The PDK used here is ASAP7 with modified .lib files: the timing, capacitance and power values were changed, while the .lef, .gds and wire RC files are unchanged. All results below are for the modified .lib, and differ from what the original PDK gives.

<file path="config.mk">
export PLATFORM = asap7
export DESIGN_NAME = mult_result_spi_tx_flat
export DESIGN_NICKNAME = d
export VERILOG_FILES = /design/src/rtl/mult_result_spi_tx_pkg.sv /design/src/rtl/mult_result_spi_tx_if.sv /design/src/rtl/mult_result_spi_tx_spi_pin_sync.sv /design/src/rtl/mult_result_spi_tx.sv /design/src/flat_wrapper.sv
export SDC_FILE = /design/constraint.sdc
export NUM_CORES = 1
export LEC_CHECK = 0
export BUFFER_PORTS_ARGS = -buffer_cell BUFx2_ASAP7_75t_R
export CORE_MARGIN = 0.5
export CORE_UTILIZATION = 54
export CORNER = TC
export DETAILED_ROUTE_END_ITERATION = 6
export PLACE_DENSITY_LB_ADDON = 0.15
export SETUP_SLACK_MARGIN = 40.0
export SLEW_MARGIN = 20
export SYNTH_ARGS = -nofsm -noshare
export SYNTH_HDL_FRONTEND = slang
export SYNTH_SLANG_ARGS = --single-unit
export TC_NLDM_LIB_FILES = /design/modified/asap7sc7p5t_AO_RVT_TT_nldm_211120.lib /design/modified/asap7sc7p5t_INVBUF_RVT_TT_nldm_220122.lib /design/modified/asap7sc7p5t_OA_RVT_TT_nldm_211120.lib /design/modified/asap7sc7p5t_SIMPLE_RVT_TT_nldm_211120.lib /design/modified/asap7sc7p5t_SEQ_RVT_TT_nldm_220123.lib
</file>
<file path="constraint.sdc">
# times in ps, capacitances in fF
create_clock -name clk -period 335 [get_ports clk]
set_clock_uncertainty 20 [all_clocks]
set_input_delay 67 -clock clk [delete_from_list [all_inputs] [get_ports clk]]
set_output_delay 67 -clock clk [all_outputs]
set_load 1 [all_outputs]
</file>
<file path="src/rtl/mult_result_spi_tx_pkg.sv">
// Shared types for the multiplier-result SPI transmitter: FSM states, shift-register modes
// and the SPI mode constant.
package mult_result_spi_tx_pkg;

  typedef enum logic [1:0] {
    StIdle   = 2'b00,
    StLoaded = 2'b01,
    StShift  = 2'b10,
    StDrain  = 2'b11
  } state_e;

  typedef enum logic [1:0] {
    ShHold  = 2'b00,
    ShPload = 2'b01,
    ShLeft  = 2'b10
  } sh_mode_e;

  localparam int unsigned SpiMode = 0;

endpackage

</file>
<file path="src/rtl/mult_result_spi_tx_if.sv">
// Bus between the multiplier / SPI master side and the result transmitter.
interface mult_result_spi_tx_if #(
  parameter int unsigned width = 4
);
  logic [2*width-1:0] res;
  logic               done;
  logic               sclk;
  logic               cs_n;
  logic               miso;
  logic               miso_oe;
  logic               tx_ready;
  logic               pending;
  logic               overrun;

  modport master (
    output res, done, sclk, cs_n,
    input  miso, miso_oe, tx_ready, pending, overrun
  );

  modport slave (
    input  res, done, sclk, cs_n,
    output miso, miso_oe, tx_ready, pending, overrun
  );
endinterface

</file>
<file path="src/rtl/mult_result_spi_tx_spi_pin_sync.sv">
// Multi-flop synchronizer for an asynchronous SPI pin plus a history flop for edge pulses.
module mult_result_spi_tx_spi_pin_sync #(
  parameter int unsigned SYNC_STAGES = 2,
  parameter bit          ResetVal    = 1'b0
) (
  input  logic clk,
  input  logic rst_n,
  input  logic din_i,
  output logic level_o,
  output logic rise_o,
  output logic fall_o
);

  logic [SYNC_STAGES-1:0] sync_q;
  logic                   hist_q;

  always_ff @(posedge clk or negedge rst_n) begin
    if (!rst_n) begin
      sync_q <= {SYNC_STAGES{ResetVal}};
      hist_q <= ResetVal;
    end else begin
      sync_q <= {sync_q[SYNC_STAGES-2:0], din_i};
      hist_q <= sync_q[SYNC_STAGES-1];
    end
  end

  assign level_o = sync_q[SYNC_STAGES-1];
  assign rise_o  = level_o & ~hist_q;
  assign fall_o  = ~level_o & hist_q;

endmodule

</file>
<file path="src/rtl/mult_result_spi_tx.sv">
// Captures multiplier results (one in the shift register, one pending) and shifts them out
// MSB-first as an SPI mode-0 slave, oversampling sclk/cs_n in the clk domain.
module mult_result_spi_tx
  import mult_result_spi_tx_pkg::*;
#(
  parameter int unsigned width       = 4,
  parameter int unsigned SYNC_STAGES = 2
) (
  input logic                 clk,
  input logic                 rst_n,
  mult_result_spi_tx_if.slave bus
);

  localparam int unsigned ResW = 2 * width;
  localparam int unsigned CntW = $clog2(ResW);
  localparam logic [CntW-1:0] LastBit = CntW'(ResW - 1);

  state_e          state_q, state_d;
  sh_mode_e        sh_mode;
  logic [ResW-1:0] sh_din, shreg_q;
  logic [ResW-1:0] pend_q, pend_d;
  logic            pend_valid_q, pend_valid_d;
  logic            overrun_q, overrun_d;
  logic [CntW-1:0] cnt_q, cnt_d;
  logic            leave;

  logic sclk_s, sclk_rise, sclk_fall;
  logic cs_n_s, cs_rise, cs_fall;
  logic unused_edges;

  mult_result_spi_tx_spi_pin_sync #(
    .SYNC_STAGES(SYNC_STAGES),
    .ResetVal   (1'b0)
  ) u_sclk_sync (
    .clk    (clk),
    .rst_n  (rst_n),
    .din_i  (bus.sclk),
    .level_o(sclk_s),
    .rise_o (sclk_rise),
    .fall_o (sclk_fall)
  );

  mult_result_spi_tx_spi_pin_sync #(
    .SYNC_STAGES(SYNC_STAGES),
    .ResetVal   (1'b1)
  ) u_cs_sync (
    .clk    (clk),
    .rst_n  (rst_n),
    .din_i  (bus.cs_n),
    .level_o(cs_n_s),
    .rise_o (cs_rise),
    .fall_o (cs_fall)
  );

  assign unused_edges = sclk_s ^ sclk_rise ^ cs_rise;

  always_comb begin
    state_d      = state_q;
    cnt_d        = cnt_q;
    pend_d       = pend_q;
    pend_valid_d = pend_valid_q;
    overrun_d    = overrun_q;
    sh_mode      = ShHold;
    sh_din       = pend_q;
    leave        = 1'b0;

    unique case (state_q)
      StIdle: begin
        if (bus.done) begin
          sh_mode = ShPload;
          sh_din  = bus.res;
          state_d = StLoaded;
        end
      end
      StLoaded: begin
        if (cs_fall) begin
          state_d = StShift;
          cnt_d   = '0;
        end
      end
      StShift: begin
        if (cs_n_s) begin
          leave = 1'b1;
        end else if (sclk_fall) begin
          sh_mode = ShLeft;
          cnt_d   = cnt_q + 1'b1;
          if (cnt_q == LastBit) state_d = StDrain;
        end
      end
      StDrain: begin
        if (cs_n_s) leave = 1'b1;
      end
    endcase

    // Frame end or abort: promote the pending result, else clear the shifter and idle.
    if (leave) begin
      sh_mode = ShPload;
      if (pend_valid_q) begin
        sh_din       = pend_q;
        pend_valid_d = 1'b0;
        state_d      = StLoaded;
      end else begin
        sh_din  = '0;
        state_d = StIdle;
      end
    end

    // Evaluated after the promotion so a same-cycle done lands in the freed pending slot.
    if (bus.done && (state_q != StIdle)) begin
      if (!pend_valid_d) begin
        pend_d       = bus.res;
        pend_valid_d = 1'b1;
      end else begin
        overrun_d = 1'b1;
      end
    end
  end

  always_ff @(posedge clk or negedge rst_n) begin
    if (!rst_n) begin
      state_q      <= StIdle;
      cnt_q        <= '0;
      pend_q       <= '0;
      pend_valid_q <= 1'b0;
      overrun_q    <= 1'b0;
    end else begin
      state_q      <= state_d;
      cnt_q        <= cnt_d;
      pend_q       <= pend_d;
      pend_valid_q <= pend_valid_d;
      overrun_q    <= overrun_d;
    end
  end

  always_ff @(posedge clk or negedge rst_n) begin
    if (!rst_n) begin
      shreg_q <= '0;
    end else begin
      unique case (sh_mode)
        ShPload: shreg_q <= sh_din;
        ShLeft:  shreg_q <= {shreg_q[ResW-2:0], 1'b0};
        default: shreg_q <= shreg_q;
      endcase
    end
  end

  // In LOADED the MSB is only presented while deselected, so a result that arrives in
  // the middle of someone else's frame cannot disturb the zeros that frame is reading.
  assign bus.miso     = (state_q == StShift || (state_q == StLoaded && cs_n_s)) ?
                        shreg_q[ResW-1] : 1'b0;
  assign bus.miso_oe  = ~cs_n_s;
  assign bus.tx_ready = (state_q == StLoaded);
  assign bus.pending  = pend_valid_q;
  assign bus.overrun  = overrun_q;

endmodule
</file>
<file path="src/flat_wrapper.sv">
// flat-port wrapper written by rule: the top's interface ports become plain ports
module mult_result_spi_tx_flat import mult_result_spi_tx_pkg::*;
#(
  parameter int unsigned width       = 4,
  parameter int unsigned SYNC_STAGES = 2
)
  (clk, rst_n, bus_res, bus_done, bus_sclk, bus_cs_n, bus_miso, bus_miso_oe, bus_tx_ready, bus_pending, bus_overrun);
  mult_result_spi_tx_if #(.width(width)) bus_i ();
  input logic clk;
  input logic rst_n;
  input wire logic [$bits(bus_i.res)-1:0] bus_res;
  input wire logic [$bits(bus_i.done)-1:0] bus_done;
  input wire logic [$bits(bus_i.sclk)-1:0] bus_sclk;
  input wire logic [$bits(bus_i.cs_n)-1:0] bus_cs_n;
  output wire logic [$bits(bus_i.miso)-1:0] bus_miso;
  output wire logic [$bits(bus_i.miso_oe)-1:0] bus_miso_oe;
  output wire logic [$bits(bus_i.tx_ready)-1:0] bus_tx_ready;
  output wire logic [$bits(bus_i.pending)-1:0] bus_pending;
  output wire logic [$bits(bus_i.overrun)-1:0] bus_overrun;
  assign bus_i.res = bus_res;
  assign bus_i.done = bus_done;
  assign bus_i.sclk = bus_sclk;
  assign bus_i.cs_n = bus_cs_n;
  assign bus_miso = bus_i.miso;
  assign bus_miso_oe = bus_i.miso_oe;
  assign bus_tx_ready = bus_i.tx_ready;
  assign bus_pending = bus_i.pending;
  assign bus_overrun = bus_i.overrun;
  mult_result_spi_tx #(.width(width), .SYNC_STAGES(SYNC_STAGES)) u_core (.clk(clk), .rst_n(rst_n), .bus(bus_i));
endmodule
</file>
<file path="asap7_excerpts/config.mk">
# Some lines of asap7/config.mk
# The design's config.mk overrides what is set with ?=.
export DONT_USE_CELLS          = *x1p*_ASAP7* *xp*_ASAP7*
export DONT_USE_CELLS          += SDF* ICG*
export PLACE_DENSITY ?= 0.60
export MIN_ROUTING_LAYER       ?= M2
export MIN_CLK_ROUTING_LAYER   ?= M4
export MAX_ROUTING_LAYER       ?= M7
</file>
<file path="asap7_excerpts/tech.lef">
# Some lines of asap7/lef/asap7_tech_1x_201209.lef
LAYER M1
  TYPE ROUTING ;
  DIRECTION VERTICAL ;
  PITCH 0.036 ;
  WIDTH 0.018 ;
END M1
LAYER M2
  TYPE ROUTING ;
  DIRECTION HORIZONTAL ;
  WIDTH 0.018 ;
  PITCH 0.045 0.036 ;
END M2
LAYER M3
  TYPE ROUTING ;
  DIRECTION VERTICAL ;
  PITCH 0.036 ;
  WIDTH 0.018 ;
END M3
LAYER M4
  TYPE ROUTING ;
  DIRECTION HORIZONTAL ;
  PITCH 0.048 ;
  WIDTH 0.024 ;
END M4
LAYER M5
  TYPE ROUTING ;
  DIRECTION VERTICAL ;
  PITCH 0.048 ;
  WIDTH 0.024 ;
END M5
LAYER M6
  TYPE ROUTING ;
  DIRECTION HORIZONTAL ;
  PITCH 0.064 ;
  WIDTH 0.032 ;
END M6
LAYER M7
  TYPE ROUTING ;
  DIRECTION VERTICAL ;
  PITCH 0.064 ;
  WIDTH 0.032 ;
  TYPE ROUTING ;
  DIRECTION VERTICAL ;
END M7
# Some lines of asap7/lef/asap7sc7p5t_28_R_1x_220121a.lef
SITE asap7sc7p5t
  CLASS CORE ;
  SIZE 0.054 BY 0.270 ;
END asap7sc7p5t
</file>
<file path="asap7_excerpts/setRC.tcl">
# Some lines of asap7/setRC.tcl
# kohm/um and fF/um, for estimates until the routed wires are extracted.
set_layer_rc -layer M2 -resistance 4.62311E-02 -capacitance 1.84542E-01
set_layer_rc -layer M3 -resistance 3.63251E-02 -capacitance 1.53955E-01
set_layer_rc -layer M4 -resistance 2.03083E-02 -capacitance 1.89434E-01
set_layer_rc -layer M5 -resistance 1.93005E-02 -capacitance 1.71593E-01
set_layer_rc -layer M6 -resistance 1.18619E-02 -capacitance 1.76146E-01
set_layer_rc -layer M7 -resistance 1.25311E-02 -capacitance 1.47030E-01
set_wire_rc -signal -resistance 3.23151E-02 -capacitance 1.73323E-01
set_wire_rc -clock -resistance 5.13971E-02 -capacitance 1.44549E-01
</file>
<file path="asap7_excerpts/modified/cells.lib">
/* modified .lib (not the original values) */
/* Excerpt of the modified library that the flow read. Cells: for some kinds of gate, the type with
   the most instances after synthesis of run 1. It also covers part of the worst setup path after
   synthesis of run 1. Some of that path's arcs have their delay table, with only the index points
   near the path's slews and loads. Where several tables fit an arc's edges, the slowest sets its
   delay; tables that set no delay on this path are left out. Further tables are examples, with
   their first few index points only. All files have the units and conditions of the first. Other
   cells, attributes and tables are omitted. */
/* /design/modified/asap7sc7p5t_AO_RVT_TT_nldm_211120.lib (modified) */
library (asap7sc7p5t_AO_RVT_TT_nldm_211120) {
  delay_model : table_lookup;
  capacitive_load_unit (1,ff);
  leakage_power_unit : "1pW";
  time_unit : "1ps";
  voltage_unit : "1V";
  nom_voltage : 0.7;
  lu_table_template (delay_template_7x7_x1) {
    variable_1 : input_net_transition;
    variable_2 : total_output_net_capacitance;
  }
  power_lut_template (power_template_7x7_x1) {
    variable_1 : input_transition_time;
    variable_2 : total_output_net_capacitance;
  }
  cell (AO21x1_ASAP7_75t_R) {
    area : 0.08748;
    leakage_power () {
      value : 70.3731;
    }
    pin (Y) {
      direction : output;
      function : "(A1 * A2) + (B)";
      timing () {
        related_pin : "A1";
        timing_sense : positive_unate;
        timing_type : combinational;
        cell_rise (delay_template_7x7_x1) {
          index_1 ("5, 10, 20");
          index_2 ("0.72, 1.44");
          values ( \
            "16.4919, 19.7289", \
            "17.5878, 20.8231", \
            "19.6007, 22.8395" \
          );
        }
      }
      internal_power () {
        related_pin : "B";
        when : "(!A1 * !A2)";
        rise_power (power_template_7x7_x1) {
          index_1 ("5, 10");
          index_2 ("0.72, 1.44");
          values ( \
            "0.110168, 0.114587", \
            "0.105634, 0.109803" \
          );
        }
      }
    }
    pin (A1) {
      direction : input;
      capacitance : 0.589387;
    }
    pin (A2) {
      direction : input;
      capacitance : 0.604221;
    }
    pin (B) {
      direction : input;
      capacitance : 0.604981;
    }
  }
}
/* /design/modified/asap7sc7p5t_INVBUF_RVT_TT_nldm_220122.lib (modified) */
library (asap7sc7p5t_INVBUF_RVT_TT_nldm_211120) {
  lu_table_template (delay_template_7x7_x1) {
    variable_1 : input_net_transition;
    variable_2 : total_output_net_capacitance;
  }
  cell (BUFx12f_ASAP7_75t_R) {
    area : 0.26244;
    pin (Y) {
      direction : output;
      function : "A";
      timing () {
        related_pin : "A";
        timing_sense : positive_unate;
        timing_type : combinational;
        cell_fall (delay_template_7x7_x1) {
          index_1 ("5, 10, 20");
          index_2 ("5.76, 11.52");
          values ( \
            "14.4653, 16.5661", \
            "16.128, 18.2346", \
            "19.244, 21.3428" \
          );
        }
      }
    }
    pin (A) {
      direction : input;
      capacitance : 2.03831;
    }
  }
  cell (BUFx3_ASAP7_75t_R) {
    area : 0.08748;
    leakage_power () {
      value : 198.497;
    }
    pin (Y) {
      direction : output;
      function : "A";
    }
    pin (A) {
      direction : input;
      capacitance : 0.547743;
    }
  }
  cell (INVx1_ASAP7_75t_R) {
    area : 0.04374;
    leakage_power () {
      value : 59.8558;
    }
    pin (Y) {
      direction : output;
      function : "!A";
      timing () {
        related_pin : "A";
        timing_sense : negative_unate;
        timing_type : combinational;
        cell_rise (delay_template_7x7_x1) {
          index_1 ("5, 10");
          index_2 ("0.72, 1.44, 2.88");
          values ( \
            "5.80201, 8.26665, 13.0834", \
            "7.30746, 9.75736, 14.5428" \
          );
        }
      }
    }
    pin (A) {
      direction : input;
      capacitance : 0.471145;
    }
  }
}
/* /design/modified/asap7sc7p5t_OA_RVT_TT_nldm_211120.lib (modified) */
library (asap7sc7p5t_OA_RVT_TT_nldm_211120) {
  lu_table_template (delay_template_7x7_x1) {
    variable_1 : input_net_transition;
    variable_2 : total_output_net_capacitance;
  }
  power_lut_template (power_template_7x7_x1) {
    variable_1 : input_transition_time;
    variable_2 : total_output_net_capacitance;
  }
  cell (OA211x2_ASAP7_75t_R) {
    area : 0.11664;
    pin (Y) {
      direction : output;
      function : "(A1 * B * C) + (A2 * B * C)";
      timing () {
        related_pin : "C";
        timing_sense : positive_unate;
        timing_type : combinational;
        when : "(A1 * A2 * B)";
        cell_fall (delay_template_7x7_x1) {
          index_1 ("10, 20");
          index_2 ("1.44, 2.88, 5.76");
          values ( \
            "29.3724, 32.4721, 37.3665", \
            "31.999, 35.0954, 39.9671" \
          );
        }
      }
    }
    pin (A1) {
      direction : input;
      capacitance : 0.405116;
    }
    pin (A2) {
      direction : input;
      capacitance : 0.429034;
    }
    pin (B) {
      direction : input;
      capacitance : 0.326864;
    }
    pin (C) {
      direction : input;
      capacitance : 0.335697;
    }
  }
  cell (OAI21x1_ASAP7_75t_R) {
    area : 0.11664;
    leakage_power () {
      value : 140.085;
    }
    pin (Y) {
      direction : output;
      function : "(!A1 * !A2) + (!B)";
      internal_power () {
        related_pin : "B";
        when : "(!A1 * A2)";
        rise_power (power_template_7x7_x1) {
          index_1 ("5, 10, 20");
          index_2 ("0.72, 1.44");
          values ( \
            "0.520224, 0.525812", \
            "0.505071, 0.515191", \
            "0.498486, 0.501444" \
          );
        }
      }
    }
    pin (A1) {
      direction : input;
      capacitance : 0.923292;
    }
    pin (A2) {
      direction : input;
      capacitance : 0.790573;
    }
    pin (B) {
      direction : input;
      capacitance : 1.03807;
    }
  }
}
/* /design/modified/asap7sc7p5t_SIMPLE_RVT_TT_nldm_211120.lib (modified) */
library (asap7sc7p5t_SIMPLE_RVT_TT_nldm_211120) {
  lu_table_template (delay_template_7x7_x1) {
    variable_1 : input_net_transition;
    variable_2 : total_output_net_capacitance;
  }
  cell (AND3x1_ASAP7_75t_R) {
    area : 0.08748;
    leakage_power () {
      value : 80.608;
    }
    pin (Y) {
      direction : output;
      function : "(A * B * C)";
    }
    pin (A) {
      direction : input;
      capacitance : 0.572062;
    }
    pin (B) {
      direction : input;
      capacitance : 0.536425;
    }
    pin (C) {
      direction : input;
      capacitance : 0.535721;
    }
  }
  cell (AND3x4_ASAP7_75t_R) {
    area : 0.20412;
    pin (Y) {
      direction : output;
      function : "(A * B * C)";
      timing () {
        related_pin : "C";
        timing_sense : positive_unate;
        timing_type : combinational;
        cell_fall (delay_template_7x7_x1) {
          index_1 ("5, 10");
          index_2 ("5.76, 11.52");
          values ( \
            "17.9827, 21.3151", \
            "18.9526, 22.3015" \
          );
        }
      }
    }
    pin (A) {
      direction : input;
      capacitance : 0.965064;
    }
    pin (B) {
      direction : input;
      capacitance : 0.924258;
    }
    pin (C) {
      direction : input;
      capacitance : 0.955247;
    }
  }
  cell (NAND2x1_ASAP7_75t_R) {
    area : 0.08748;
    leakage_power () {
      value : 79.3749;
    }
    pin (Y) {
      direction : output;
      function : "(!A) + (!B)";
      timing () {
        related_pin : "A";
        timing_sense : negative_unate;
        timing_type : combinational;
        cell_rise (delay_template_7x7_x1) {
          index_1 ("5, 10, 20");
          index_2 ("0.72, 1.44, 2.88");
          values ( \
            "7.47151, 9.60574, 13.7684", \
            "8.7066, 10.9109, 15.0597", \
            "11.3405, 13.5032, 17.7034" \
          );
        }
      }
    }
    pin (A) {
      direction : input;
      capacitance : 1.03969;
    }
    pin (B) {
      direction : input;
      capacitance : 1.03985;
    }
  }
  cell (NOR2x1_ASAP7_75t_R) {
    area : 0.08748;
    leakage_power () {
      value : 77.139;
    }
    pin (Y) {
      direction : output;
      function : "(!A * !B)";
      timing () {
        related_pin : "A";
        timing_sense : negative_unate;
        timing_type : combinational;
        cell_rise (delay_template_7x7_x1) {
          index_1 ("5, 10");
          index_2 ("0.72, 1.44");
          values ( \
            "8.45149, 11.0064", \
            "9.82071, 12.3957" \
          );
        }
      }
    }
    pin (A) {
      direction : input;
      capacitance : 1.00136;
    }
    pin (B) {
      direction : input;
      capacitance : 1.01718;
    }
  }
  cell (OR4x1_ASAP7_75t_R) {
    area : 0.10206;
    leakage_power () {
      value : 78.1677;
    }
    pin (Y) {
      direction : output;
      function : "(A) + (B) + (C) + (D)";
      timing () {
        related_pin : "C";
        timing_sense : positive_unate;
        timing_type : combinational;
        cell_fall (delay_template_7x7_x1) {
          index_1 ("5, 10, 20");
          index_2 ("0.72, 1.44");
          values ( \
            "32.7355, 36.4337", \
            "33.6901, 37.3944", \
            "35.5298, 39.2479" \
          );
        }
      }
    }
    pin (A) {
      direction : input;
      capacitance : 0.536558;
    }
    pin (B) {
      direction : input;
      capacitance : 0.496669;
    }
    pin (C) {
      direction : input;
      capacitance : 0.492999;
    }
    pin (D) {
      direction : input;
      capacitance : 0.510509;
    }
  }
  cell (TIEHIx1_ASAP7_75t_R) {
    area : 0.04374;
    leakage_power () {
      value : 0.517331;
    }
    pin (H) {
      direction : output;
      function : "1";
    }
  }
}
/* /design/modified/asap7sc7p5t_SEQ_RVT_TT_nldm_220123.lib (modified) */
library (asap7sc7p5t_SEQ_RVT_TT_nldm_220123) {
  lu_table_template (delay_template_7x7) {
    variable_1 : input_net_transition;
    variable_2 : total_output_net_capacitance;
  }
  power_lut_template (passive_power_template_7x1) {
    variable_1 : input_transition_time;
  }
  cell (DFFASRHQNx1_ASAP7_75t_R) {
    area : 0.37908;
    leakage_power () {
      value : 248.157;
    }
    pin (QN) {
      direction : output;
      function : "IQN";
      timing () {
        related_pin : "CLK";
        timing_sense : non_unate;
        timing_type : rising_edge;
        cell_rise (delay_template_7x7) {
          index_1 ("5, 10, 20");
          index_2 ("0.72, 1.44, 2.88");
          values ( \
            "28.7202, 31.6247, 36.4009", \
            "29.686, 32.5895, 37.369", \
            "31.565, 34.4782, 39.2526" \
          );
        }
      }
    }
    pin (CLK) {
      direction : input;
      capacitance : 0.518447;
      internal_power () {
        when : "(!D * !RESETN * !SETN * !QN)";
        rise_power (passive_power_template_7x1) {
          index_1 ("5, 10");
          values ( \
            "0.37649, 0.372392" \
          );
        }
      }
    }
    pin (D) {
      direction : input;
      capacitance : 0.62908;
    }
    pin (RESETN) {
      direction : input;
      capacitance : 0.828565;
    }
    pin (SETN) {
      direction : input;
      capacitance : 1.20898;
    }
    ff (IQN,IQNN) {
      clear : "!SETN";
      clocked_on : "CLK";
      next_state : "!D";
      preset : "!RESETN";
    }
  }
}
</file>
The following results are with the modified .lib, not the original.
* Yosys cells after proc, flatten, opt, wreduce, memory -nomap -nowiden
Index checks and enable logic that the tools add are counted.
** Operators by class
- Bitwise operators :: 5
- $mul :: 0
- Add/sub/neg operators :: 1
- Shift-type cells :: 0
- Eq/ne operators :: 14
- Multiplexer cells :: 27
- Div/mod/pow operators :: 0
- Reductions and logical operators :: 13
- Magnitude comparators :: 0
** Operators with widths (number)
- $mux W8 :: 4
- $mux W2 :: 9
- $pmux W8 S2 :: 1
- $mux W3 :: 3
- $ne A3 B1 Y1 const B :: 3
- $mux W1 :: 7
- $eq A2 B2 Y1 const B :: 3
- $ne A3 B2 Y1 const B :: 2
- $pmux W2 S3 :: 1
- $pmux W3 S2 :: 1
- $reduce_and A6 Y1 :: 1
- $reduce_bool A2 Y1 :: 3
- $eq A2 B1 Y1 const B :: 2
- $ne A2 B1 Y1 const B :: 2
- $pmux W2 S2 :: 1
- $reduce_and A2 Y1 :: 2
- $reduce_and A4 Y1 :: 1
- $reduce_bool A4 Y1 :: 1
- $add A3 B1 Y3 const B :: 1
- $eq A3 B3 Y1 const B :: 1
- $not A1 Y1 :: 3
- $and A1 B1 Y1 :: 2
- $logic_and A1 B1 Y1 :: 2
- $logic_not A2 Y1 :: 1
- 3 further kinds :: 3
** Storage, ports and cells
- Output and inout bits :: 5
- Memory bits (writable) :: 0
- Memory bits (read-only) :: 0
- Logic and storage cells :: 70
- Register bits after elaboration :: 29
- Bits in latches :: 0
- Memories kept :: 0

* Depth between registers and ports, before layout
Gate-level depths: netlist of run 1.
- Depth in word-level cells :: 8
- Gate-level depth with buffers :: 7
- Depth with buffers taken out :: 4

* Cells and area by module
A second synthesis of run 1 with hierarchy kept.
** Unflattened totals
- Cell total of the unflattened synthesis :: 143
- Area total of the unflattened synthesis :: 23.036 µm²
** By module, submodules not included
- mult_result_spi_tx :: area each 19.829 µm², cells each 127, times used 1, seq. area each 8.719 µm²
- mult_result_spi_tx_spi_pin_sync :: area each 1.604 µm², cells each 8, times used 2, seq. area each 1.137 µm²

* Least setup slack after synthesis of run 1
No wires, ideal clock.
- Path type :: input -> register
- Start point :: input port bus_done
- End point :: register u_core.shreg_q[5]
- Setup time :: 4.1 ps
- Data arrival time :: 174.4 ps
- Path slack :: 136.5 ps
- Stages :: 5
- Cell sequence :: AND3x4 BUFx12f OR4x1 OA211x2 BUFx6f
** Between the ends
- Cells in the longest elaborated chain, start to end :: 5
- Elaborated cells between the ends (all ways) :: 10
- Classes of those cells :: eq/ne (2); mux (7); reduce/logical (1)
** RTL lines
- from (decl) :: RTL line flat_wrapper.sv:12 : input wire logic [$bits(bus_i.done)-1:0] bus_done;
- $mux W1 :: RTL line mult_result_spi_tx.sv:69 : if (bus.done) begin
- $pmux W2 S2 :: RTL line mult_result_spi_tx.sv:67 : unique case (state_q)
- $mux W2 :: RTL line mult_result_spi_tx.sv:96 : if (leave) begin
- $eq A2 B2 Y1 / $eq A2 B1 Y1 (equally long branches) :: RTL line mult_result_spi_tx.sv:139 : unique case (sh_mode)
- $pmux W8 S2 / $reduce_bool A2 Y1 (equally long branches)
- to (signal assigned) :: RTL line mult_result_spi_tx.sv:140 : ShPload: shreg_q <= sh_din;
- to (signal assigned) :: RTL line mult_result_spi_tx.sv:141 : ShLeft: shreg_q <= {shreg_q[ResW-2:0], 1'b0};
- to (signal assigned) :: RTL line mult_result_spi_tx.sv:142 : default: shreg_q <= shreg_q;
- to (decl) :: RTL line mult_result_spi_tx.sv:20 : logic [ResW-1:0] sh_din, shreg_q;
Several ways; a longest one is shown, not always the timed one.
A chain may end at the register's enable or synchronous reset.

* Worst setup path in the final report of run 1
- Start point :: register u_core.state_q[1]
- End point :: output port bus_miso
** Between the ends
- Cells in the longest elaborated chain, start to end :: 4
- Elaborated cells between the ends (all ways) :: 5
- Classes of those cells :: eq/ne (2); mux (1); reduce/logical (2)
** RTL lines
- from (decl) :: RTL line mult_result_spi_tx.sv:18 : state_e state_q, state_d;
- from (signal assigned) :: RTL line mult_result_spi_tx.sv:121 : state_q <= StIdle;
- from (signal assigned) :: RTL line mult_result_spi_tx.sv:127 : state_q <= state_d;
- $eq A2 B1 Y1 :: RTL line mult_result_spi_tx.sv:149 : assign bus.miso = (state_q == StShift || (state_q == StLoaded && cs_n_s)) ?
- $logic_and A1 B1 Y1 :: RTL line mult_result_spi_tx.sv:149
- $logic_or A1 B1 Y1 * :: RTL line mult_result_spi_tx.sv:149
- $mux W1 * :: RTL line mult_result_spi_tx.sv:149
- to (decl) :: RTL line flat_wrapper.sv:15 : output wire logic [$bits(bus_i.miso)-1:0] bus_miso;
Every way passes the cells marked *; elsewhere a longest branch is shown, timed or not.

* Cells and area after synthesis of run 1, for the excerpt's cell types
** Cells by type
- DFFASRHQNx1 :: number 29, area 10.993 µm²
- AO21x1 :: number 19, area 1.662 µm²
- INVx1 :: number 19, area 0.831 µm²
- OAI21x1 :: number 12, area 1.400 µm²
- NAND2x1 :: number 11, area 0.962 µm²
- NOR2x1 :: number 11, area 0.962 µm²
- OA211x2 :: number 9, area 1.050 µm²
- BUFx3 :: number 8, area 0.700 µm²
- OR4x1 :: number 7, area 0.714 µm²
- AND3x1 :: number 4, area 0.350 µm²
- BUFx12f :: number 2, area 0.525 µm²
- AND3x4 :: number 1, area 0.204 µm²
- TIEHIx1 :: number 1, area 0.044 µm²
- other types (13) :: number 28, area 3.266 µm²
- all cells :: number 161, area 23.663 µm²

* Worst setup path after synthesis of run 1, arc by arc
No wires, ideal clock.
** Launch
- Path type :: input -> register
- Arrival at the input port :: 67.0 ps
** Arcs
- AND3x4 :: pins C->Y, transitions fall->fall, input slew 0.0 ps, fanout 8, output load 5.93 fF, arc delay 17.1 ps, output arrival 84.1 ps
- BUFx12f :: pins A->Y, transitions fall->fall, input slew 10.0 ps, fanout 10, output load 5.68 fF, arc delay 16.1 ps, output arrival 100.2 ps
- OR4x1 :: pins C->Y, transitions fall->fall, input slew 7.6 ps, fanout 1, output load 0.33 fF, arc delay 31.2 ps, output arrival 131.4 ps
- OA211x2 :: pins C->Y, transitions fall->fall, input slew 10.2 ps, fanout 1, output load 1.05 fF, arc delay 28.6 ps, output arrival 160.0 ps
- BUFx6f :: pins A->Y, transitions fall->fall, input slew 10.8 ps, fanout 1, output load 0.63 fF, arc delay 14.4 ps, output arrival 174.4 ps
** At the end point
- Data arrival time :: 174.4 ps
- Required time :: 310.9 ps
- Path slack :: 136.5 ps

The following results are with the modified .lib, not the original.
==> flow_metrics.py, run 1 <==
metrics = {
    "worst_setup_path": {
        "setup.worst_path.end": "bus_miso",
        "timing.rr.start": "u_core.state_q[1]",
        "startpoint": "u_core.state_q[1]",
        "endpoint_kind": "primary output",
        "critPathRequiredTime_ps": 248,
        "critPathLaunchType": "flop",
        "r2r_setup_slack_ps": 115,
        "r2r_end": "u_core.shreg_q[6]",
        "critPathArrivalTime_ps": 175,
        "critPathMaxFanout": 11,
        "r2r_cells": 4,
        "crit_type": "reg -> out",
    },
    "logic_synthesis": {
        "avgSynthCellArea_um2": 0.147,
        "synthCells": 161,
        "synth_comb_area_leader": "compound AO/OA/AOI/OAI gates",
        "synth.top_cell.area_share_pct": 46.5,
        "synth_fa_ha_area_share_pct": 0,
        "netlist_area_um2": 23.7,
        "synth_seq_cells": 29,
        "synth_cell_types": 26,
        "yosysMostFrequentCell": "DFFASRHQNx1",
        "synth_compound_area_share_pct": 21.4,
        "synth_common_cells": "29 x DFFASRHQNx1, 19 x AO21x1, 19 x INVx1",
        "ys.flop_type": "DFFASRHQNx1",
        "synth-xor-area-share_pct": 0,
        "synth_area_leaders": "DFFASRHQNx1 46%, AO21x1 7.0%, OAI21x1 5.9%, OA211x2 4.4%, NAND2x1 4.1%",
        "synth_warnings": 1,
        "synth-simple-area-share_pct": 18.5,
        "ys_async_sr_fraction_pct": 100,
        "yosysTopAreaCell": "DFFASRHQNx1",
        "synth_seq_area_share_pct": 46.5,
    },
    "clock_tree": {
        "cts_tree": "done",
        "cts.sinks": 29,
        "h-tree-depth": 2,
        "clk_latency_ps": 44,
        "cts.clk_slew.worst_paths_ps": 27,
        "post_cts_resized": 0,
        "clock_path_buffers": 2,
        "cts_hold_buf": 0,
        "cts-buffers-inserted": 5,
        "root_buffer": "BUFx2",
        "cts_setup_buffers": 0,
    },
    "sta": {
        "rsz0062_at_grt": "false",
        "finalCriticalPeriod_ps": 262,
        "max_freq_mhz": 3820,
        "slew_headroom_pct": 59.2,
        "worst_pin_slew_ps": 131,
        "timing.final.crit_share_pct": 78.2,
        "fin_tns_setup_ps": 0,
        "setup_viol": 0,
        "finalHoldViolations": 0,
        "drv_slew": 0,
    },
    "final_layout": {
        "nets": 208,
        "multi_input_area_um2": 9.45,
        "final_area_um2": 26.0,
        "fillers": 227,
        "area_delta_synth_final_pct": 9.98,
        "fin_util_pct": 61.5,
        "antenna_cells": 0,
        "regArea_um2": 11.0,
        "drive_gt1_share_pct": 25.5,
    },
    "route": {
        "route.final.wire_length_um": 352,
        "remaining_drc_errors": 0,
        "ant_nets": 0,
        "routedWlPerCell_um": 1.44,
        "drt_iter0_markers": 34,
        "vias": 1443,
        "viasPerCell": 5.91,
        "dr.pass1.iters": 2,
    },
    "die": {
        "dieHeight_um": 7.62,
        "coreArea_um2": 42.3,
        "die_area_um2": 58.0,
        "core.rowCount": 24,
        "initial_utilization_pct": 55.9,
        "die_w_um": 7.62,
        "ios": 18,
    },
    "power": {
        "cellLeakagePower_nw": 14.0,
        "p_per_area_nw_per_um2": 19700,
        "vdd_drop_max_uv": 3220,
    },
    "run_status": {
        "status": "completed",
    },
    "placed_design": {
        "port_buffers": 17,
        "gp_congestion": 0.482,
        "hpwl_um": 250,
        "dpl_cell_area_um2": 25.3,
    },
    "flow_run": {
        "drv_cap": 0,
    },
    "global_routing": {
        "grtUsageTotal_pct": 8.57,
        "grt_max_degree": 30,
        "grt.overflow.total": 0,
        "grt_pass1_wl_um": 619,
        "grt_pass1_vias": 1448,
    },
    "min_path": {
        "worstHoldPathType": "reg -> reg",
    },
}
==> per-layer routing <==
metal / up-vias / track usage, % / wire (um)
M7: - / 0 / 0
M6: 0 / 0 / 0
M5: 0 / 2.80 / 8
M4: 14 / 2.88 / 25
M3: 76 / 17.5 / 180
M2: 783 / 18.7 / 137
M1: 570 / - / -
==> metrics by stage <==
stage	hold slack, ps	power [mW]	setup slack, ps	cells
floorplan	6.40	0.475	136	189
global placement	6.73	0.419	121	236
detailed placement	6.87	0.422	123	236
global route	2.75	0.529	65.8	244
finish	5.95	0.513	73.1	244
CTS	5.53	0.515	72.8	244
==> cells by family after synthesis <==
logic type,after synthesis
AND/OR/NAND/NOR,44
buffers and inverters,39
other,1
flip-flops,29
AO/OA/AOI/OAI,48
==> cell usage in the layout, fill, tap and decap left out <==
cell	n
TIEHIx1	29
NOR2x2	1
OR4x1	7
AND5x2	1
DFFASRHQNx1	29
BUFx2	22
OR3x1	3
INVx2	2
AO31x2	1
OA211x2	9
AND3x1	4
AND2x2	1
OAI21x1	12
AO21x1	19
OA21x2	5
AND3x4	1
OR2x2	2
INVx1	19
AND5x1	2
AO21x2	2
INVx3	1
BUFx6f	2
NOR2x1	11
NAND2x1	11
==> worst max-delay path: stages, from the launching register on <==
cell         delay [ps]
DFFASRHQNx1          59
INVx2                24
AND2x2               14
OA21x2               16
BUFx2                16
==> report_power, final <==
part | internal, mW | total [mW] | switching (mW) | leakage, nW
combinational | 0.114 | 0.180 | 0.0659 | 8.78
sequential | 0.203 | 0.237 | 0.0348 | 4.43
clock | 0.0584 | 0.0958 | 0.0374 | 0.818
==> state kept, by name (all words and copies together) (netlist names) <==
register,flops
u_core.pend_q,8
u_core.u_cs_sync.hist_q,1
u_core.state_q,2
u_core.cnt_q,3
u_core.bus.overrun,1
u_core.bus.pending,1
u_core.u_sclk_sync.sync_q,2
u_core.shreg_q,8
u_core.u_cs_sync.sync_q,2
u_core.u_sclk_sync.hist_q,1
==> layout make-up <==
cell class	instances	area share (%)
clock buffer	7	2.52
clock inverter	1	0.280
inverter	21	3.64
multi-input combinational	92	36.3
sequential	29	42.2
tap	48	5.38
tie	29	4.87
timing repair buffer	17	4.76
==> worst min path at each step <==
stage | from | endpoint | slack (ps) | cells after the start
2_1_floorplan | u_core.u_cs_sync.sync_q[0] | u_core.u_cs_sync.sync_q[1] | 6 | 1
3_3_place_gp | u_core.u_cs_sync.sync_q[0] | u_core.u_cs_sync.sync_q[1] | 7 | 1
3_5_place_dp | u_core.u_cs_sync.sync_q[0] | u_core.u_cs_sync.sync_q[1] | 7 | 1
4_1_cts | bus_sclk | u_core.u_sclk_sync.sync_q[0] | 6 | 1
5_1_grt | bus_sclk | u_core.u_sclk_sync.sync_q[0] | 3 | 1
6_report | u_core.u_cs_sync.sync_q[0] | u_core.u_cs_sync.sync_q[1] | 6 | 1
(Power assumes the default switching activity.)
==> run 2, diff against run 1 <==
CORE_UTILIZATION = 53   (was 54)
clock period = 240 ps   (was 335 ps; I/O delays follow)
The following results are with the modified .lib, not the original.
==> flow_metrics.py, run 2 (synthesis gave the netlist of run 1 again) <==
metrics = {
    "placed_design": {
        "port_buffers": 17,
        "hpwl_um": 264,
        "place_worst_setup_slack_ps": 42.1,
        "gp_congestion": 0.480,
    },
    "worst_setup_path": {
        "r2r_setup_slack_ps": 31,
        "endpoint_kind": "primary output",
        "critPathRequiredTime_ps": 172,
        "critPathArrivalTime_ps": 149,
        "r2r_end": "u_core.pend_q[0]",
        "r2r_cells": 6,
        "critPathLaunchType": "flop",
        "timing.rr.start": "u_core.state_q[1]",
        "critPathMaxFanout": 8,
        "crit_type": "reg -> out",
    },
    "route": {
        "ant_nets": 0,
        "viasPerCell": 6.17,
        "vias": 1647,
        "drt_iter0_markers": 64,
        "remaining_drc_errors": 0,
        "dr.pass1.iters": 3,
        "route.final.wire_length_um": 423,
        "routedWlPerCell_um": 1.58,
    },
    "final_layout": {
        "drive_gt1_share_pct": 33.3,
        "nets": 231,
        "antenna_cells": 0,
        "fillers": 234,
        "fin_util_pct": 67.7,
        "reg.largest.list": "u_core.pend_q (8), u_core.shreg_q (8), u_core.cnt_q (3)",
        "final_cell_mix": "29 x DFFASRHQNx1, 29 x TIEHIx1, 25 x BUFx2, 19 x AO21x1, 18 x INVx1",
        "area_delta_synth_final_pct": 22.1,
    },
    "sta": {
        "rsz0062_at_grt": "true",
        "setup_viol": 0,
        "max_freq_mhz": 4610,
        "timing.final.crit_share_pct": 90.4,
        "fin_tns_setup_ps": 0,
        "worst_pin_slew_ps": 85.8,
        "finalHoldViolations": 0,
        "timing.hold.ws_ps": 4.46,
        "drv_slew": 0,
        "worst_slack_ps": 23.0,
        "slew_headroom_pct": 73.2,
        "finalCriticalPeriod_ps": 217,
    },
    "die": {
        "initial_utilization_pct": 55.4,
        "ios": 18,
        "die_area_um2": 59.0,
        "coreArea_um2": 42.7,
        "dieHeight_um": 7.68,
        "core.rowCount": 24,
        "die_w_um": 7.68,
    },
    "clock_tree": {
        "cts-buffers-inserted": 5,
        "cts.clk_slew.worst_paths_ps": 33,
        "h-tree-depth": 2,
        "clk_latency_ps": 47,
        "clock_path_buffers": 2,
        "cts.sinks": 29,
        "cts_tree": "done",
        "root_buffer": "BUFx2",
    },
    "power": {
        "p_per_area_nw_per_um2": 29100,
        "p_total_uw": 841,
        "cellLeakagePower_nw": 17.8,
        "vdd_drop_max_uv": 7530,
    },
    "min_path": {
        "worstHoldPathType": "in -> reg",
        "whs_path_depth": 2,
        "min_to": "u_core.pend_q[2]",
        "hold_path_startpoint": "bus_res[2]",
    },
    "global_routing": {
        "grt_pass1_wl_um": 698,
        "grt_pass1_vias": 1546,
        "grt_max_degree": 15,
        "grt.overflow.total": 0,
        "grtUsageTotal_pct": 9.72,
    },
    "run_status": {
        "status": "completed",
    },
    "flow_run": {
        "drv_cap": 0,
    },
}
run 2: per-stage QoR:
stage / instances / area (um2)
final: 267 / 28.9
after CTS: 262 / 28.3
after global routing: 267 / 28.9
after floorplan: 189 / 24.9
after detailed placement: 239 / 25.6
after global placement: 239 / 25.6
run 2: area by class of cell:
class / instances / area, um2 / area share, %
inverters: 21 / 0.962 / 3.33
multi-input cells: 94 / 9.77 / 33.8
flip-flops and latches: 29 / 11.0 / 38.0
tie cells: 29 / 1.27 / 4.39
repair buffers: 38 / 3.27 / 11.3
clock inverters: 2 / 0.437 / 1.51
well taps: 48 / 1.40 / 4.84
clock buffers: 6 / 0.802 / 2.77
run 2: worst max-delay path by stage:
stage,slack (ps),startpoint,end
floorplan,51,u_core.state_q[1],u_core.shreg_q[5]
global placement,44,u_core.state_q[1],u_core.shreg_q[4]
detailed placement,42,u_core.state_q[1],u_core.shreg_q[4]
CTS,23,u_core.state_q[1],bus_miso
global route,18,u_core.state_q[1],bus_miso
finish,23,u_core.state_q[1],bus_miso
run 2: routing by layer:
layer | up-vias | global-route usage [%] | routed length (um)
M1 | 623 | - | -
M2 | 917 | 21.4 | 151
M3 | 94 | 19.5 | 218
M4 | 13 | 3.59 | 42
M5 | 0 | 2.95 | 10
M6 | 0 | 0 | 0
M7 | - | 0 | 0
run 2: timing repair:
item                                   CTS  global route
endpoints found under the hold margin   12             0
setup buffers                            8             5
pin swaps                                4             1
resized for setup                        5             4
setup endpoints to repair                8            13
hold buffers                             5             0
gates cloned                             2             0
run 2: worst max-delay path, stage by stage, from the launching register on:
cell         delay [ps]
DFFASRHQNx1          42
INVx2                18
AND2x2               14
OA21x2               14
BUFx3                14
run 2: where the power goes:
part / switching, mW / internal (mW) / leakage, nW
clock: 0.0623 / 0.123 / 1.37
combinational: 0.117 / 0.220 / 12.0
sequential: 0.0372 / 0.282 / 4.43
total: 0.216 / 0.625 / 17.8
==> run 3, diff against run 2 <==
BUFFER_PORTS_ARGS = -buffer_cell BUFx3_ASAP7_75t_R   (was -buffer_cell BUFx2_ASAP7_75t_R)
The following results are with the modified .lib, not the original.
==> flow_metrics.py, run 3 (synthesis gave the netlist of run 1 again) <==
metrics = {
    "worst_setup_path": {
        "cp_top_family": "flip-flops",
        "critPathMaxFanout": 4,
        "r2r_setup_slack_ps": 27,
        "crit_buf_inv": 2,
        "endpoint_kind": "primary output",
        "crit_path_cell_trace": "BUFx6f -> AND3x1 -> OA21x2 -> BUFx3",
        "critPathLaunchType": "flop",
        "worst-path-stages": 4,
        "crit_type": "reg -> out",
        "r2r_end": "u_core.shreg_q[6]",
        "critPathRequiredTime_ps": 172,
        "max_stage_delay_ps": 42,
        "setup.worst_path.end": "bus_miso",
        "critPathArrivalTime_ps": 146,
        "r2r_cells": 5,
        "timing.rr.start": "u_core.state_q[0]",
        "startpoint": "u_core.state_q[1]",
        "cpMaxStageDelayCell": "DFFASRHQNx1",
    },
    "clock_tree": {
        "h-tree-depth": 2,
        "clk_latency_ps": 44,
        "cts.sinks": 29,
        "cts-buffers-inserted": 5,
        "cts_tree": "done",
        "clock_path_buffers": 2,
        "root_buffer": "BUFx2",
        "cts.clk_slew.worst_paths_ps": 29,
    },
    "route": {
        "routedWlPerCell_um": 1.50,
        "viasPerCell": 6.05,
        "vias": 1579,
        "remaining_drc_errors": 0,
        "dr.pass1.iters": 3,
        "drt_iter0_markers": 41,
        "ant_nets": 0,
        "route.final.wire_length_um": 392,
    },
    "final_layout": {
        "final_area_um2": 27.8,
        "nets": 225,
        "drive_gt1_share_pct": 31.9,
        "final_cell_mix": "29 x DFFASRHQNx1, 29 x TIEHIx1, 27 x BUFx3, 19 x AO21x1, 18 x INVx1",
        "antenna_cells": 0,
        "area_delta_synth_final_pct": 17.6,
        "reg.largest.list": "u_core.pend_q (8), u_core.shreg_q (8), u_core.cnt_q (3)",
    },
    "die": {
        "die_w_um": 7.68,
        "die_area_um2": 59.0,
        "dieHeight_um": 7.68,
        "coreArea_um2": 42.7,
        "ios": 18,
        "core.rowCount": 24,
        "initial_utilization_pct": 55.4,
    },
    "global_routing": {
        "grtUsageTotal_pct": 8.69,
        "grt_pass1_wl_um": 635,
        "grt_max_degree": 30,
        "grt.overflow.total": 0,
        "grt_pass1_vias": 1477,
    },
    "sta": {
        "worst_pin_slew_ps": 92.5,
        "slew_headroom_pct": 71.1,
        "finalHoldViolations": 0,
        "drv_slew": 0,
        "max_freq_mhz": 4680,
        "setup_viol": 0,
        "rsz0062_at_grt": "true",
        "finalCriticalPeriod_ps": 214,
        "fin_tns_setup_ps": 0,
        "timing.final.crit_share_pct": 89.1,
    },
    "power": {
        "cellLeakagePower_nw": 16.8,
        "p_per_area_nw_per_um2": 27500,
        "vdd_drop_max_uv": 4670,
        "p_total_uw": 767,
    },
    "placed_design": {
        "port_buffers": 17,
        "gp_congestion": 0.480,
        "hpwl_um": 246,
        "dpl_cell_area_um2": 25.6,
    },
    "min_path": {
        "worstHoldPathType": "in -> async",
    },
    "flow_run": {
        "drv_cap": 0,
    },
    "run_status": {
        "status": "completed",
    },
}
run 3: changes by cell type in the layout (fill, tap and decap cells not counted):
cell and delta:
OR2x2 +1, AND5x1 -1, BUFx3 +13, OR2x6 -1
INVx6 -1, BUFx24 -1, BUFx4f +1, INVx3 +1
CKINVDCx5p33 -1, BUFx6f -1, BUFx2 -16
run 3: through the flow:
stage	hold slack (ps)	worst slack (ps)	cells	utilization, %
2_1_floorplan	6.40	50.5	189	-
5_1_grt	2.86	19.5	261	65.2
4_1_cts	0.132	26.2	254	63.7
3_3_place_gp	6.49	43.8	237	60.0
6_report	3.02	26.2	261	65.2
3_5_place_dp	7.22	43.5	237	60.0
run 3: how the worst min path moves through the flow:
stage,startpoint,end,cells after the start
after detailed placement,u_core.u_cs_sync.sync_q[0],u_core.u_cs_sync.sync_q[1],1
after global routing,bus_res[4],u_core.pend_q[4],2
after global placement,u_core.u_cs_sync.sync_q[0],u_core.u_cs_sync.sync_q[1],1
final,rst_n,u_core.shreg_q[5],1
after CTS,bus_sclk,u_core.u_sclk_sync.sync_q[0],2
after floorplan,u_core.u_cs_sync.sync_q[0],u_core.u_cs_sync.sync_q[1],1
run 3: what timing repair did:
item                                   CTS  global route
setup buffers                            6             5
gates cloned                             0             1
gates resized for setup                  2             1
pin swaps                                2             3
endpoints found under the hold margin    2             1
setup endpoints to repair                7            18
hold buffers                             3             1
run 3: layout make-up:
type / instances / area, um2
timing repair buffer: 33 / 2.92
fill: 251 / 14.9
multi-input combinational: 93 / 9.56
clock buffer: 7 / 0.656
tap: 48 / 1.40
clock inverter: 1 / 0.0729
sequential: 29 / 11.0
tie: 29 / 1.27
inverter: 21 / 0.962
run 3: layer usage:
layer	wire length [um]	track usage, %	vias up
M4	36	2.95	14
M6	0	0	0
M2	152	19.6	871
M1	-	-	607
M7	0	0	-
M3	193	16.9	87
M5	9	3.17	0
run 3: power by group:
group	leakage, nW	internal (mW)	switching (mW)
logic	11.6	0.201	0.110
registers	4.43	0.283	0.0382
clock network	0.818	0.0816	0.0535
total	16.8	0.565	0.202
